<file path="src/rtl/de3d_tc_fill_sched_if.sv">
// Handshake bundle for the texture-cache fill scheduler.
// Lookup in, fill request/data, tag write, lookup done.
interface de3d_tc_fill_sched_if;
  logic       lookup_vld;
  logic [3:0] miss;
  logic [4:0] ee_tag_adr;
  logic [4:0] eo_tag_adr;
  logic [4:0] oe_tag_adr;
  logic [4:0] oo_tag_adr;
  logic [3:0] lookup_mipmap;
  logic       tc_stall;
  logic       fill_req;
  logic       fill_ack;
  logic [1:0] fill_bank;
  logic [4:0] fill_tag;
  logic [3:0] fill_mipmap;
  logic       fill_dvld;
  logic       tag_wr;
  logic [1:0] tag_wr_bank;
  logic [4:0] tag_wr_adr;
  logic       lookup_done;

  modport master (
    output lookup_vld, miss,
    output ee_tag_adr, eo_tag_adr,
    output oe_tag_adr, oo_tag_adr,
    output lookup_mipmap,
    output fill_ack, fill_dvld,
    input  tc_stall, fill_req,
    input  fill_bank, fill_tag,
    input  fill_mipmap, tag_wr,
    input  tag_wr_bank, tag_wr_adr,
    input  lookup_done
  );

  modport slave (
    input  lookup_vld, miss,
    input  ee_tag_adr, eo_tag_adr,
    input  oe_tag_adr, oo_tag_adr,
    input  lookup_mipmap,
    input  fill_ack, fill_dvld,
    output tc_stall, fill_req,
    output fill_bank, fill_tag,
    output fill_mipmap, tag_wr,
    output tag_wr_bank, tag_wr_adr,
    output lookup_done
  );
endinterface

</file>
<file path="src/rtl/de3d_tc_fill_sched.sv">
// Texture-cache miss/fill scheduler: stalls on a quad miss,
// fills each missing bank (ee>eo>oe>oo), writes tags, pulses done.
// Ports: de_clk, de_rst (sync, active high), bus (slave view).
module de3d_tc_fill_sched #(
  parameter int BURST_LEN = 4
) (
  input  logic de_clk,
  input  logic de_rst,
  de3d_tc_fill_sched_if.slave bus
);

  typedef enum logic [2:0] {
    IDLE, REQ, DATA, UPD, DONE
  } state_t;

  state_t          state;
  logic [3:0]      pending;
  logic [4:0]      cnt;
  logic [3:0][4:0] tags;
  logic [3:0][4:0] in_tags;
  logic [3:0]      pend_clr;
  logic            capture;

  function automatic logic [1:0] first(
    input logic [3:0] m
  );
    logic [1:0] r;
    r = 2'd3;
    priority case (1'b1)
      m[0]:    r = 2'd0;
      m[1]:    r = 2'd1;
      m[2]:    r = 2'd2;
      default: r = 2'd3;
    endcase
    return r;
  endfunction

  assign in_tags = {bus.oo_tag_adr, bus.oe_tag_adr,
                    bus.eo_tag_adr, bus.ee_tag_adr};
  assign capture = (state == IDLE) & bus.lookup_vld
                 & (|bus.miss);
  // Stall in the capture cycle too, so the quad is held.
  assign bus.tc_stall = (state != IDLE) | capture;
  assign pend_clr = pending & ~(4'b0001 << bus.fill_bank);

  always_ff @(posedge de_clk) begin
    if (de_rst) begin
      state           <= IDLE;
      pending         <= '0;
      cnt             <= '0;
      tags            <= '0;
      bus.fill_req    <= 1'b0;
      bus.fill_bank   <= '0;
      bus.fill_tag    <= '0;
      bus.fill_mipmap <= '0;
      bus.tag_wr      <= 1'b0;
      bus.tag_wr_bank <= '0;
      bus.tag_wr_adr  <= '0;
      bus.lookup_done <= 1'b0;
    end else begin
      bus.tag_wr      <= 1'b0;
      bus.lookup_done <= 1'b0;
      unique case (state)
        IDLE: begin
          if (capture) begin
            pending         <= bus.miss;
            tags            <= in_tags;
            bus.fill_req    <= 1'b1;
            bus.fill_bank   <= first(bus.miss);
            bus.fill_tag    <= in_tags[first(bus.miss)];
            bus.fill_mipmap <= bus.lookup_mipmap;
            state           <= REQ;
          end
        end
        REQ: begin
          if (bus.fill_ack) begin
            bus.fill_req <= 1'b0;
            cnt          <= '0;
            state        <= DATA;
          end
        end
        DATA: begin
          if (bus.fill_dvld) begin
            cnt <= cnt + 5'd1;
            if (cnt + 5'd1 == 5'(BURST_LEN)) begin
              bus.tag_wr      <= 1'b1;
              bus.tag_wr_bank <= bus.fill_bank;
              bus.tag_wr_adr  <= bus.fill_tag;
              state           <= UPD;
            end
          end
        end
        UPD: begin
          pending <= pend_clr;
          if (|pend_clr) begin
            bus.fill_req  <= 1'b1;
            bus.fill_bank <= first(pend_clr);
            bus.fill_tag  <= tags[first(pend_clr)];
            state         <= REQ;
          end else begin
            bus.lookup_done <= 1'b1;
            state           <= DONE;
          end
        end
        DONE: state <= IDLE;
        default: state <= IDLE;
      endcase
    end
  end

endmodule

</file>
<file path="src/flat_wrapper.sv">
// flat-port wrapper written by rule: the top's interface ports become plain ports
module de3d_tc_fill_sched_flat 
#(
  parameter int BURST_LEN = 4
)
  (de_clk, de_rst, bus_lookup_vld, bus_miss, bus_ee_tag_adr, bus_eo_tag_adr, bus_oe_tag_adr, bus_oo_tag_adr, bus_lookup_mipmap, bus_fill_ack, bus_fill_dvld, bus_tc_stall, bus_fill_req, bus_fill_bank, bus_fill_tag, bus_fill_mipmap, bus_tag_wr, bus_tag_wr_bank, bus_tag_wr_adr, bus_lookup_done);
  de3d_tc_fill_sched_if bus_i ();
  input  logic de_clk;
  input  logic de_rst;
  input wire logic [$bits(bus_i.lookup_vld)-1:0] bus_lookup_vld;
  input wire logic [$bits(bus_i.miss)-1:0] bus_miss;
  input wire logic [$bits(bus_i.ee_tag_adr)-1:0] bus_ee_tag_adr;
  input wire logic [$bits(bus_i.eo_tag_adr)-1:0] bus_eo_tag_adr;
  input wire logic [$bits(bus_i.oe_tag_adr)-1:0] bus_oe_tag_adr;
  input wire logic [$bits(bus_i.oo_tag_adr)-1:0] bus_oo_tag_adr;
  input wire logic [$bits(bus_i.lookup_mipmap)-1:0] bus_lookup_mipmap;
  input wire logic [$bits(bus_i.fill_ack)-1:0] bus_fill_ack;
  input wire logic [$bits(bus_i.fill_dvld)-1:0] bus_fill_dvld;
  output wire logic [$bits(bus_i.tc_stall)-1:0] bus_tc_stall;
  output wire logic [$bits(bus_i.fill_req)-1:0] bus_fill_req;
  output wire logic [$bits(bus_i.fill_bank)-1:0] bus_fill_bank;
  output wire logic [$bits(bus_i.fill_tag)-1:0] bus_fill_tag;
  output wire logic [$bits(bus_i.fill_mipmap)-1:0] bus_fill_mipmap;
  output wire logic [$bits(bus_i.tag_wr)-1:0] bus_tag_wr;
  output wire logic [$bits(bus_i.tag_wr_bank)-1:0] bus_tag_wr_bank;
  output wire logic [$bits(bus_i.tag_wr_adr)-1:0] bus_tag_wr_adr;
  output wire logic [$bits(bus_i.lookup_done)-1:0] bus_lookup_done;
  assign bus_i.lookup_vld = bus_lookup_vld;
  assign bus_i.miss = bus_miss;
  assign bus_i.ee_tag_adr = bus_ee_tag_adr;
  assign bus_i.eo_tag_adr = bus_eo_tag_adr;
  assign bus_i.oe_tag_adr = bus_oe_tag_adr;
  assign bus_i.oo_tag_adr = bus_oo_tag_adr;
  assign bus_i.lookup_mipmap = bus_lookup_mipmap;
  assign bus_i.fill_ack = bus_fill_ack;
  assign bus_i.fill_dvld = bus_fill_dvld;
  assign bus_tc_stall = bus_i.tc_stall;
  assign bus_fill_req = bus_i.fill_req;
  assign bus_fill_bank = bus_i.fill_bank;
  assign bus_fill_tag = bus_i.fill_tag;
  assign bus_fill_mipmap = bus_i.fill_mipmap;
  assign bus_tag_wr = bus_i.tag_wr;
  assign bus_tag_wr_bank = bus_i.tag_wr_bank;
  assign bus_tag_wr_adr = bus_i.tag_wr_adr;
  assign bus_lookup_done = bus_i.lookup_done;
  de3d_tc_fill_sched #(.BURST_LEN(BURST_LEN)) u_core (.de_clk(de_clk), .de_rst(de_rst), .bus(bus_i));
endmodule
</file>
<file path="config.mk">
export PLATFORM = ihp-sg13g2
export DESIGN_NAME = de3d_tc_fill_sched_flat
export DESIGN_NICKNAME = d
export VERILOG_FILES = /design/src/rtl/de3d_tc_fill_sched_if.sv /design/src/rtl/de3d_tc_fill_sched.sv /design/src/flat_wrapper.sv
export SDC_FILE = /design/constraint.sdc
export NUM_CORES = 1
export LEC_CHECK = 0
export BUFFER_PORTS_ARGS = -buffer_cell sg13g2_buf_2
export CORE_AREA = 18 18 123 126
export DETAILED_ROUTE_END_ITERATION = 12
export DIE_AREA = 0 0 141 144
export PLACE_DENSITY_LB_ADDON = 0.08
export SYNTH_ARGS = -nofsm -noshare
export SYNTH_HDL_FRONTEND = slang
export SYNTH_SLANG_ARGS = --single-unit
</file>
<file path="constraint.sdc">
create_clock -name de_clk -period 1.16 [get_ports de_clk]
set_input_delay 0.232 -clock de_clk [delete_from_list [all_inputs] [get_ports de_clk]]
set_output_delay 0.232 -clock de_clk [all_outputs]
set_load 0.05 [all_outputs]
</file>
======== Yosys cells after proc, flatten, opt, wreduce, memory -nomap -nowiden ========
Cells that the tools add are included.
W data, S select, Z words.
storage, ports and cells
  bits in read-only memories .............. 0
  logic and storage cells ................. 89
  input bits .............................. 33
  memories kept ........................... 0
  latch bits .............................. 0
  RAM bits ................................ 0
  flip-flop bits (word level) ............. 53
operators by class
  $mul .................................... 0
  add/subtract/negate cells ............... 1
  bitwise gates (word level) .............. 8
  equality and inequality tests ........... 9
  shift operators ......................... 1
  muxes and demuxes ....................... 37
  reductions and logical operators ........ 16
  $lt $le $gt $ge ......................... 2
  divide/modulo/power cells ............... 0
operators with widths
  cell                   count
  $mux W5                6
  $bmux W5 S2            2
  $mux W2                10
  $pmux W5 S2            2
  $mux W3                5
  $pmux W3 S4            1
  $reduce_and A3 Y1      3
  $pmux W4 S2            1
  $reduce_and A4 Y1      2
  $reduce_or A4 Y1       2
  $mux W1                7
  $eq A3 B2 Y1 const B   2
  $lt A2 B3 Y1 const B   2
  $ne A2 B1 Y1 const B   3
  $reduce_bool A3 Y1     2
  $add A5 B1 Y5 const B  1
  $eq A5 B3 Y1 const B   1
  $and A4 B4 Y4          1
  $mux W4                1
  $ne A2 B2 Y1 const B   2
  $not A4 Y4             1
  $pmux W2 S2            1
  $reduce_and A2 Y1      2
  $reduce_bool A2 Y1     2
  9 further kinds        12

======== Logic depth before layout (Yosys ltp) ========
  depth in word-level cells ............... 13
  gate-level depth with buffers ........... 8
  depth with buffers taken out ............ 6

======== Least setup slack after synthesis ========
No wires, ideal clock.
  path type ............................... register to register
  start ................................... register, netlist name u_core.bus.fill_bank[0]
  end ..................................... register, netlist name u_core.bus.fill_tag[3]
  setup time .............................. 0.128 ns
  data arrival time ....................... 1.159 ns
  data required time ...................... 1.032 ns
  path buffers ............................ 1
  setup slack ............................. -0.127 ns
  cell stages (with the launch flop) ...... 8
  clock period less this slack ............ 1.287 ns
  cells stage by stage .................... dfrbpq_1 buf_2 mux2_1 o21ai_1 a21oi_1 a21oi_1 o21ai_1 a22oi_1
between the ends
  longest elaborated chain between the ends .. 13
  elaborated cells on any way between the ends .. 16
  those cells by class .................... eq/ne: 1; shift: 1; mux: 10; bitwise: 2; reduce/logical: 2
RTL lines
  element                        line                      text
  $shl A1 B2 Y4 *                de3d_tc_fill_sched.sv:44  assign pend_clr = pending & ~(4'b0001 << bus.fill_bank);
  $not A4 Y4 *                   de3d_tc_fill_sched.sv:44
  $and A4 B4 Y4 *                de3d_tc_fill_sched.sv:44
  $mux W1                        de3d_tc_fill_sched.sv:29  priority case (1'b1)
  $mux W2 (2 in a row)           de3d_tc_fill_sched.sv:29
  $mux W2                        n/a
  $mux W2                        de3d_tc_fill_sched.sv:63  unique case (state)
  $mux W2                        de3d_tc_fill_sched.sv:47  if (de_rst) begin
  $bmux W5 S2                    de3d_tc_fill_sched.sv:98  bus.fill_tag <= tags[first(pend_clr)];
  $mux W5 (not written as such)  de3d_tc_fill_sched.sv:98
  $mux W5                        de3d_tc_fill_sched.sv:95  if (|pend_clr) begin
  $pmux W5 S2                    de3d_tc_fill_sched.sv:63
Every way passes the cells marked *; elsewhere a longest branch is shown, timed or not. The select of a mux whose other input is x is not followed.
A chain may end at the register's enable or synchronous reset.

======== Worst setup path after layout ========
  start ................................... register, netlist name u_core.bus.fill_bank[0]
  end ..................................... register, netlist name u_core.bus.fill_tag[4]
between the ends
  longest elaborated chain between the ends .. 13
  elaborated cells on any way between the ends .. 16
  those cells by class .................... eq/ne: 1; shift: 1; mux: 10; bitwise: 2; reduce/logical: 2
RTL lines
  element                        line
  $shl A1 B2 Y4 *                de3d_tc_fill_sched.sv:44
  $not A4 Y4 *                   de3d_tc_fill_sched.sv:44
  $and A4 B4 Y4 *                de3d_tc_fill_sched.sv:44
  $mux W1                        de3d_tc_fill_sched.sv:29
  $mux W2 (2 in a row)           de3d_tc_fill_sched.sv:29
  $mux W2                        n/a
  $mux W2                        de3d_tc_fill_sched.sv:63
  $mux W2                        de3d_tc_fill_sched.sv:47
  $bmux W5 S2                    de3d_tc_fill_sched.sv:98
  $mux W5 (not written as such)  de3d_tc_fill_sched.sv:98
  $mux W5                        de3d_tc_fill_sched.sv:95
  $pmux W5 S2                    de3d_tc_fill_sched.sv:63
Marks and branches as above.

==> summary.md <==
| Metric | Value |
|---|---|
| Req. time, crit path | between 1000 and 1500 ps |
| Clock-pin slew on the worst setup and hold paths | approximately 50 ps |
| Total track usage | around 8.1% |
| Fillers | 620 |
| Sw Share | a little over a fifth |
| Final setup margin | -39.7 ps |
| Synth warnings | 1 |
| Avg Cell Area, Syn | ~15 µm² |
| Fraction of layout cells with a size suffix above 1 | 20.6% |
| Final non-filler cell area | roughly 7100 µm² |
| GRT Residual Overflow | 0 |
| Buf/Inv on CP | 2 |
| Compound-Gate Fraction of Synth Area | between 10% and 20% |
| Register area share after synthesis | a little under half |
| Largest family of logic cells by synthesized area | simple AND/OR/NAND/NOR gates |
| TritonCTS Buffers | 9 |
| CTS tree | done |
| Drt drc | 0 |
| #FFs+latches synth | 53 |
| Initial antenna violation count | 0 |
| Io pins | 55 |
| Hold Slack | 161 ps |
| Clk_skew | ~8.1 ps |
| DR pass1 iterations | 4 |
| Post-synthesis xor/xnor area fraction | 0% |
| Max IR drop VDD | between 5000 and 6000 µV |
| DRT iter0 DRCs | about 230 |
| Fmax | around 830 MHz |
| Starting Density | just under 50% |
| WL per Instance | between 20 and 25 µm |
| Reg2Reg Depth | 8 |
| WHS Path Cells | 3 |
| Via count | between 3,000 and 4,000 |
| Multiplexer share of the synthesized area | under 10% |
| Worst path top cell family by delay | compound AO/OA/AOI/OAI gates |
| Ant diodes | 0 |
| Max-slew violations | 0 |
| Crit path cell chain | buf_2 -> mux2_1 -> o21ai_1 -> buf_2 -> a21oi_2 -> a21oi_2 -> o21ai_1 -> a22oi_1 |
| Antenna viol nets, final | 0 |
| Number of clock sinks | 53 |
| Final GP Congestion | 0.491 |
| Simple-gate share of the synthesized area | between 20% and 30% |
| Synthesized area | 5480 µm² |
| Largest net degree at the start of global routing | 9 |
| Crit share post-route | 103% |
| Die ar. | 20,300 µm² |
| Core area | 11,100 µm² |
| First-pass GRT wire length | roughly 19,000 µm |
| Worst-margin pin slew | ~230 ps |
| FF-to-FF setup slack | -40 ps |
| Post-cts hold buffer count | 0 |
| Slowest-stage cell, CP | dfrbpq_2 |
| WL final | about 12,000 µm |
| DP Wirelength | slightly above 9000 µm |
| RSZ-0062 raised after global routing | true |
| Clock Latency Late Sink | ~240 ps |
| Worst hold path type | in -> reg |
| Pwr dens | about 570 nW/µm² |
| Sequential group share of total power | roughly two thirds |
| Logic pwr share | between 15 and 20% |
| Switching power total | between 800 and 900 µW |
| Worst setup startpoint | u_core.bus.fill_bank[0] |
| Final layout net count | 580 |
| Final setup TNS | -159 ps |
| CTS H-tree depth | 3 |
| Netlist cell types | 31 |
| Pint | between 3 and 4 mW |
| Cell count after synthesis | approximately 380 |
| Worst EP arrival | ~1300 ps |
| Via/cell ratio | ~5.6 |
| Maxcap violations | 0 |
| Max Fanout on Critical Path | 4 |
| Status | finished, violations left |
| Final setup vio count | 7 |
| Worst rel slew slack | ~91% |
| Largest stage delay on the critical path | about 220 ps |
| # rows | 28 |
| Hold path start | bus_lookup_mipmap[2] |
| Worst setup SP type | flip-flop |
| Vias in the first global route | between 3,000 and 4,000 |
| Final Hold Viols | 0 |
| LEAKAGE | approximately 280 nW |
| Clk pwr share | between 15 and 20% |
| Setup CP Type | reg -> reg |
| Area delta synth->final | 28.7% |
| IO Port Bufs | 54 |
| Clock Path Buffers | 2 |
| Critical Path End Type | flip-flop |
| Cell count along the critical path | 8 |
| Fin crit period | approximately 1200 ps |
| Chip Height | approximately 140 µm |
| Post-DP Area | about 6700 µm² |
| Max-fanout violation count | 0 |
| # Taps | 0 |
| Root Buffer | buf_4 |
| Reg-to-reg startpoint | u_core.bus.fill_bank[0] |
| Violated checks | setup timing |
| Die width | ~140 µm |
cell usage after synthesis (all sizes together):
cell type / number / share of area (%)
and3: 2 / 0.46
and2: 7 / 1.2
inv: 16 / 1.6
dfrbpq: 53 / 47
nor2: 18 / 2.4
or4: 1 / 0.26
tiehi: 1 / 0.13
a221oi: 1 / 0.26
nand3b: 1 / 0.23
nand2: 71 / 9.5
buf: 25 / 4.2
o21ai: 32 / 5.3
or2: 3 / 0.50
a21o: 1 / 0.23
mux2: 7 / 2.3
nor3: 5 / 0.83
nor2b: 18 / 3.0
a21oi: 61 / 10
a22oi: 20 / 4.0
nand3: 2 / 0.33
nand2b: 27 / 4.5
nand4: 1 / 0.20
nor4: 4 / 0.99
cell families (layout without fill, tap and decap cells):
group / count (synthesis) / in the layout
and+or+nand+nor: 160 / 160
DFF: 53 / 53
other: 1 / 53
AOI/OAI and AO/OA: 115 / 115
buffers and inverters: 41 / 160
muxes: 7 / 7
final cells by class:
| type | instances | area [µm²] | area share, % |
|---|---|---|---|
| clock buffer | 9 | 131 | 1.85 |
| clock inverter | 3 | 16.3 | 0.231 |
| inverter | 16 | 88.9 | 1.26 |
| multi-input combinational | 282 | 2660 | 37.7 |
| sequential | 53 | 2600 | 36.9 |
| tie | 53 | 385 | 5.45 |
| timing repair buffer | 132 | 1170 | 16.6 |
stage by stage:
stage / setup WS [ps] / util (%) / std cells / total power [mW]
after floorplan: -3.79 / - / 429 / 3.10
after global placement: -60.9 / 60.4 / 524 / 3.32
after detailed placement: -126 / 60.4 / 524 / 3.33
after CTS: -10.0 / 62.9 / 542 / 4.04
after global routing: -149 / 63.7 / 548 / 4.20
final: -39.7 / 63.7 / 548 / 4.03
metal layers:
layer	GRT usage (%)	wire length [µm]	up-vias
Metal1	-	-	1605
Metal2	20.2	5690	1350
Metal3	12.9	5290	87
Metal4	0	553	2
Metal5	0	44	-
registers in the layout, indices dropped and copies added, names as in the netlist:
register / cells
u_core.bus.fill_bank: 2
u_core.bus.fill_mipmap: 4
u_core.bus.fill_req: 1
u_core.bus.fill_tag: 5
u_core.bus.lookup_done: 1
u_core.bus.tag_wr: 1
u_core.bus.tag_wr_adr: 5
u_core.bus.tag_wr_bank: 2
u_core.cnt: 5
u_core.pending: 4
u_core.state: 3
u_core.tags: 20
repair_timing:
item / in CTS / in global routing
resized for setup: 15 / 11
gates cloned: 0 / 0
pin swaps: 10 / 7
setup buffers: 7 / 6
endpoints found under the setup margin: 9 / 34
power groups by stage:
| stage | combinational [mW] | sequential (mW) | clock (mW) |
|---|---|---|---|
| 2_1_floorplan | 0.345 | 2.75 | 0 |
| 3_3_place_gp | 0.628 | 2.69 | 0 |
| 3_5_place_dp | 0.631 | 2.70 | 0 |
| 4_1_cts | 0.662 | 2.66 | 0.714 |
| 5_1_grt | 0.749 | 2.67 | 0.787 |
| 6_report | 0.680 | 2.66 | 0.692 |
layout by cell type, fill, tap and decap left out, drive strengths merged:
| cell | instances |
|---|---|
| nand2 | 71 |
| nor3 | 5 |
| nand3b | 1 |
| buf | 141 |
| dfrbpq | 53 |
| or2 | 3 |
| inv | 19 |
| tiehi | 53 |
| a21o | 1 |
| mux2 | 7 |
| nand3 | 2 |
| or4 | 1 |
| nor2 | 18 |
| o21ai | 32 |
| a21oi | 61 |
| a22oi | 20 |
| nand2b | 27 |
| and2 | 7 |
| nand4 | 1 |
| nor2b | 18 |
| nor4 | 4 |
| and3 | 2 |
| a221oi | 1 |
worst min-delay path, stage by stage:
cell	delay (ps)
buf_2	60
nand2_1	30
a21oi_1	50
final timing paths:
path | to
worst max-delay path | u_core.bus.fill_tag[4]
worst min-delay path | u_core.bus.fill_mipmap[2]
worst max register to register | u_core.bus.fill_tag[4]
worst min register to register | u_core.tags[5]
No activity file was read; power rests on OpenSTA's default activity.
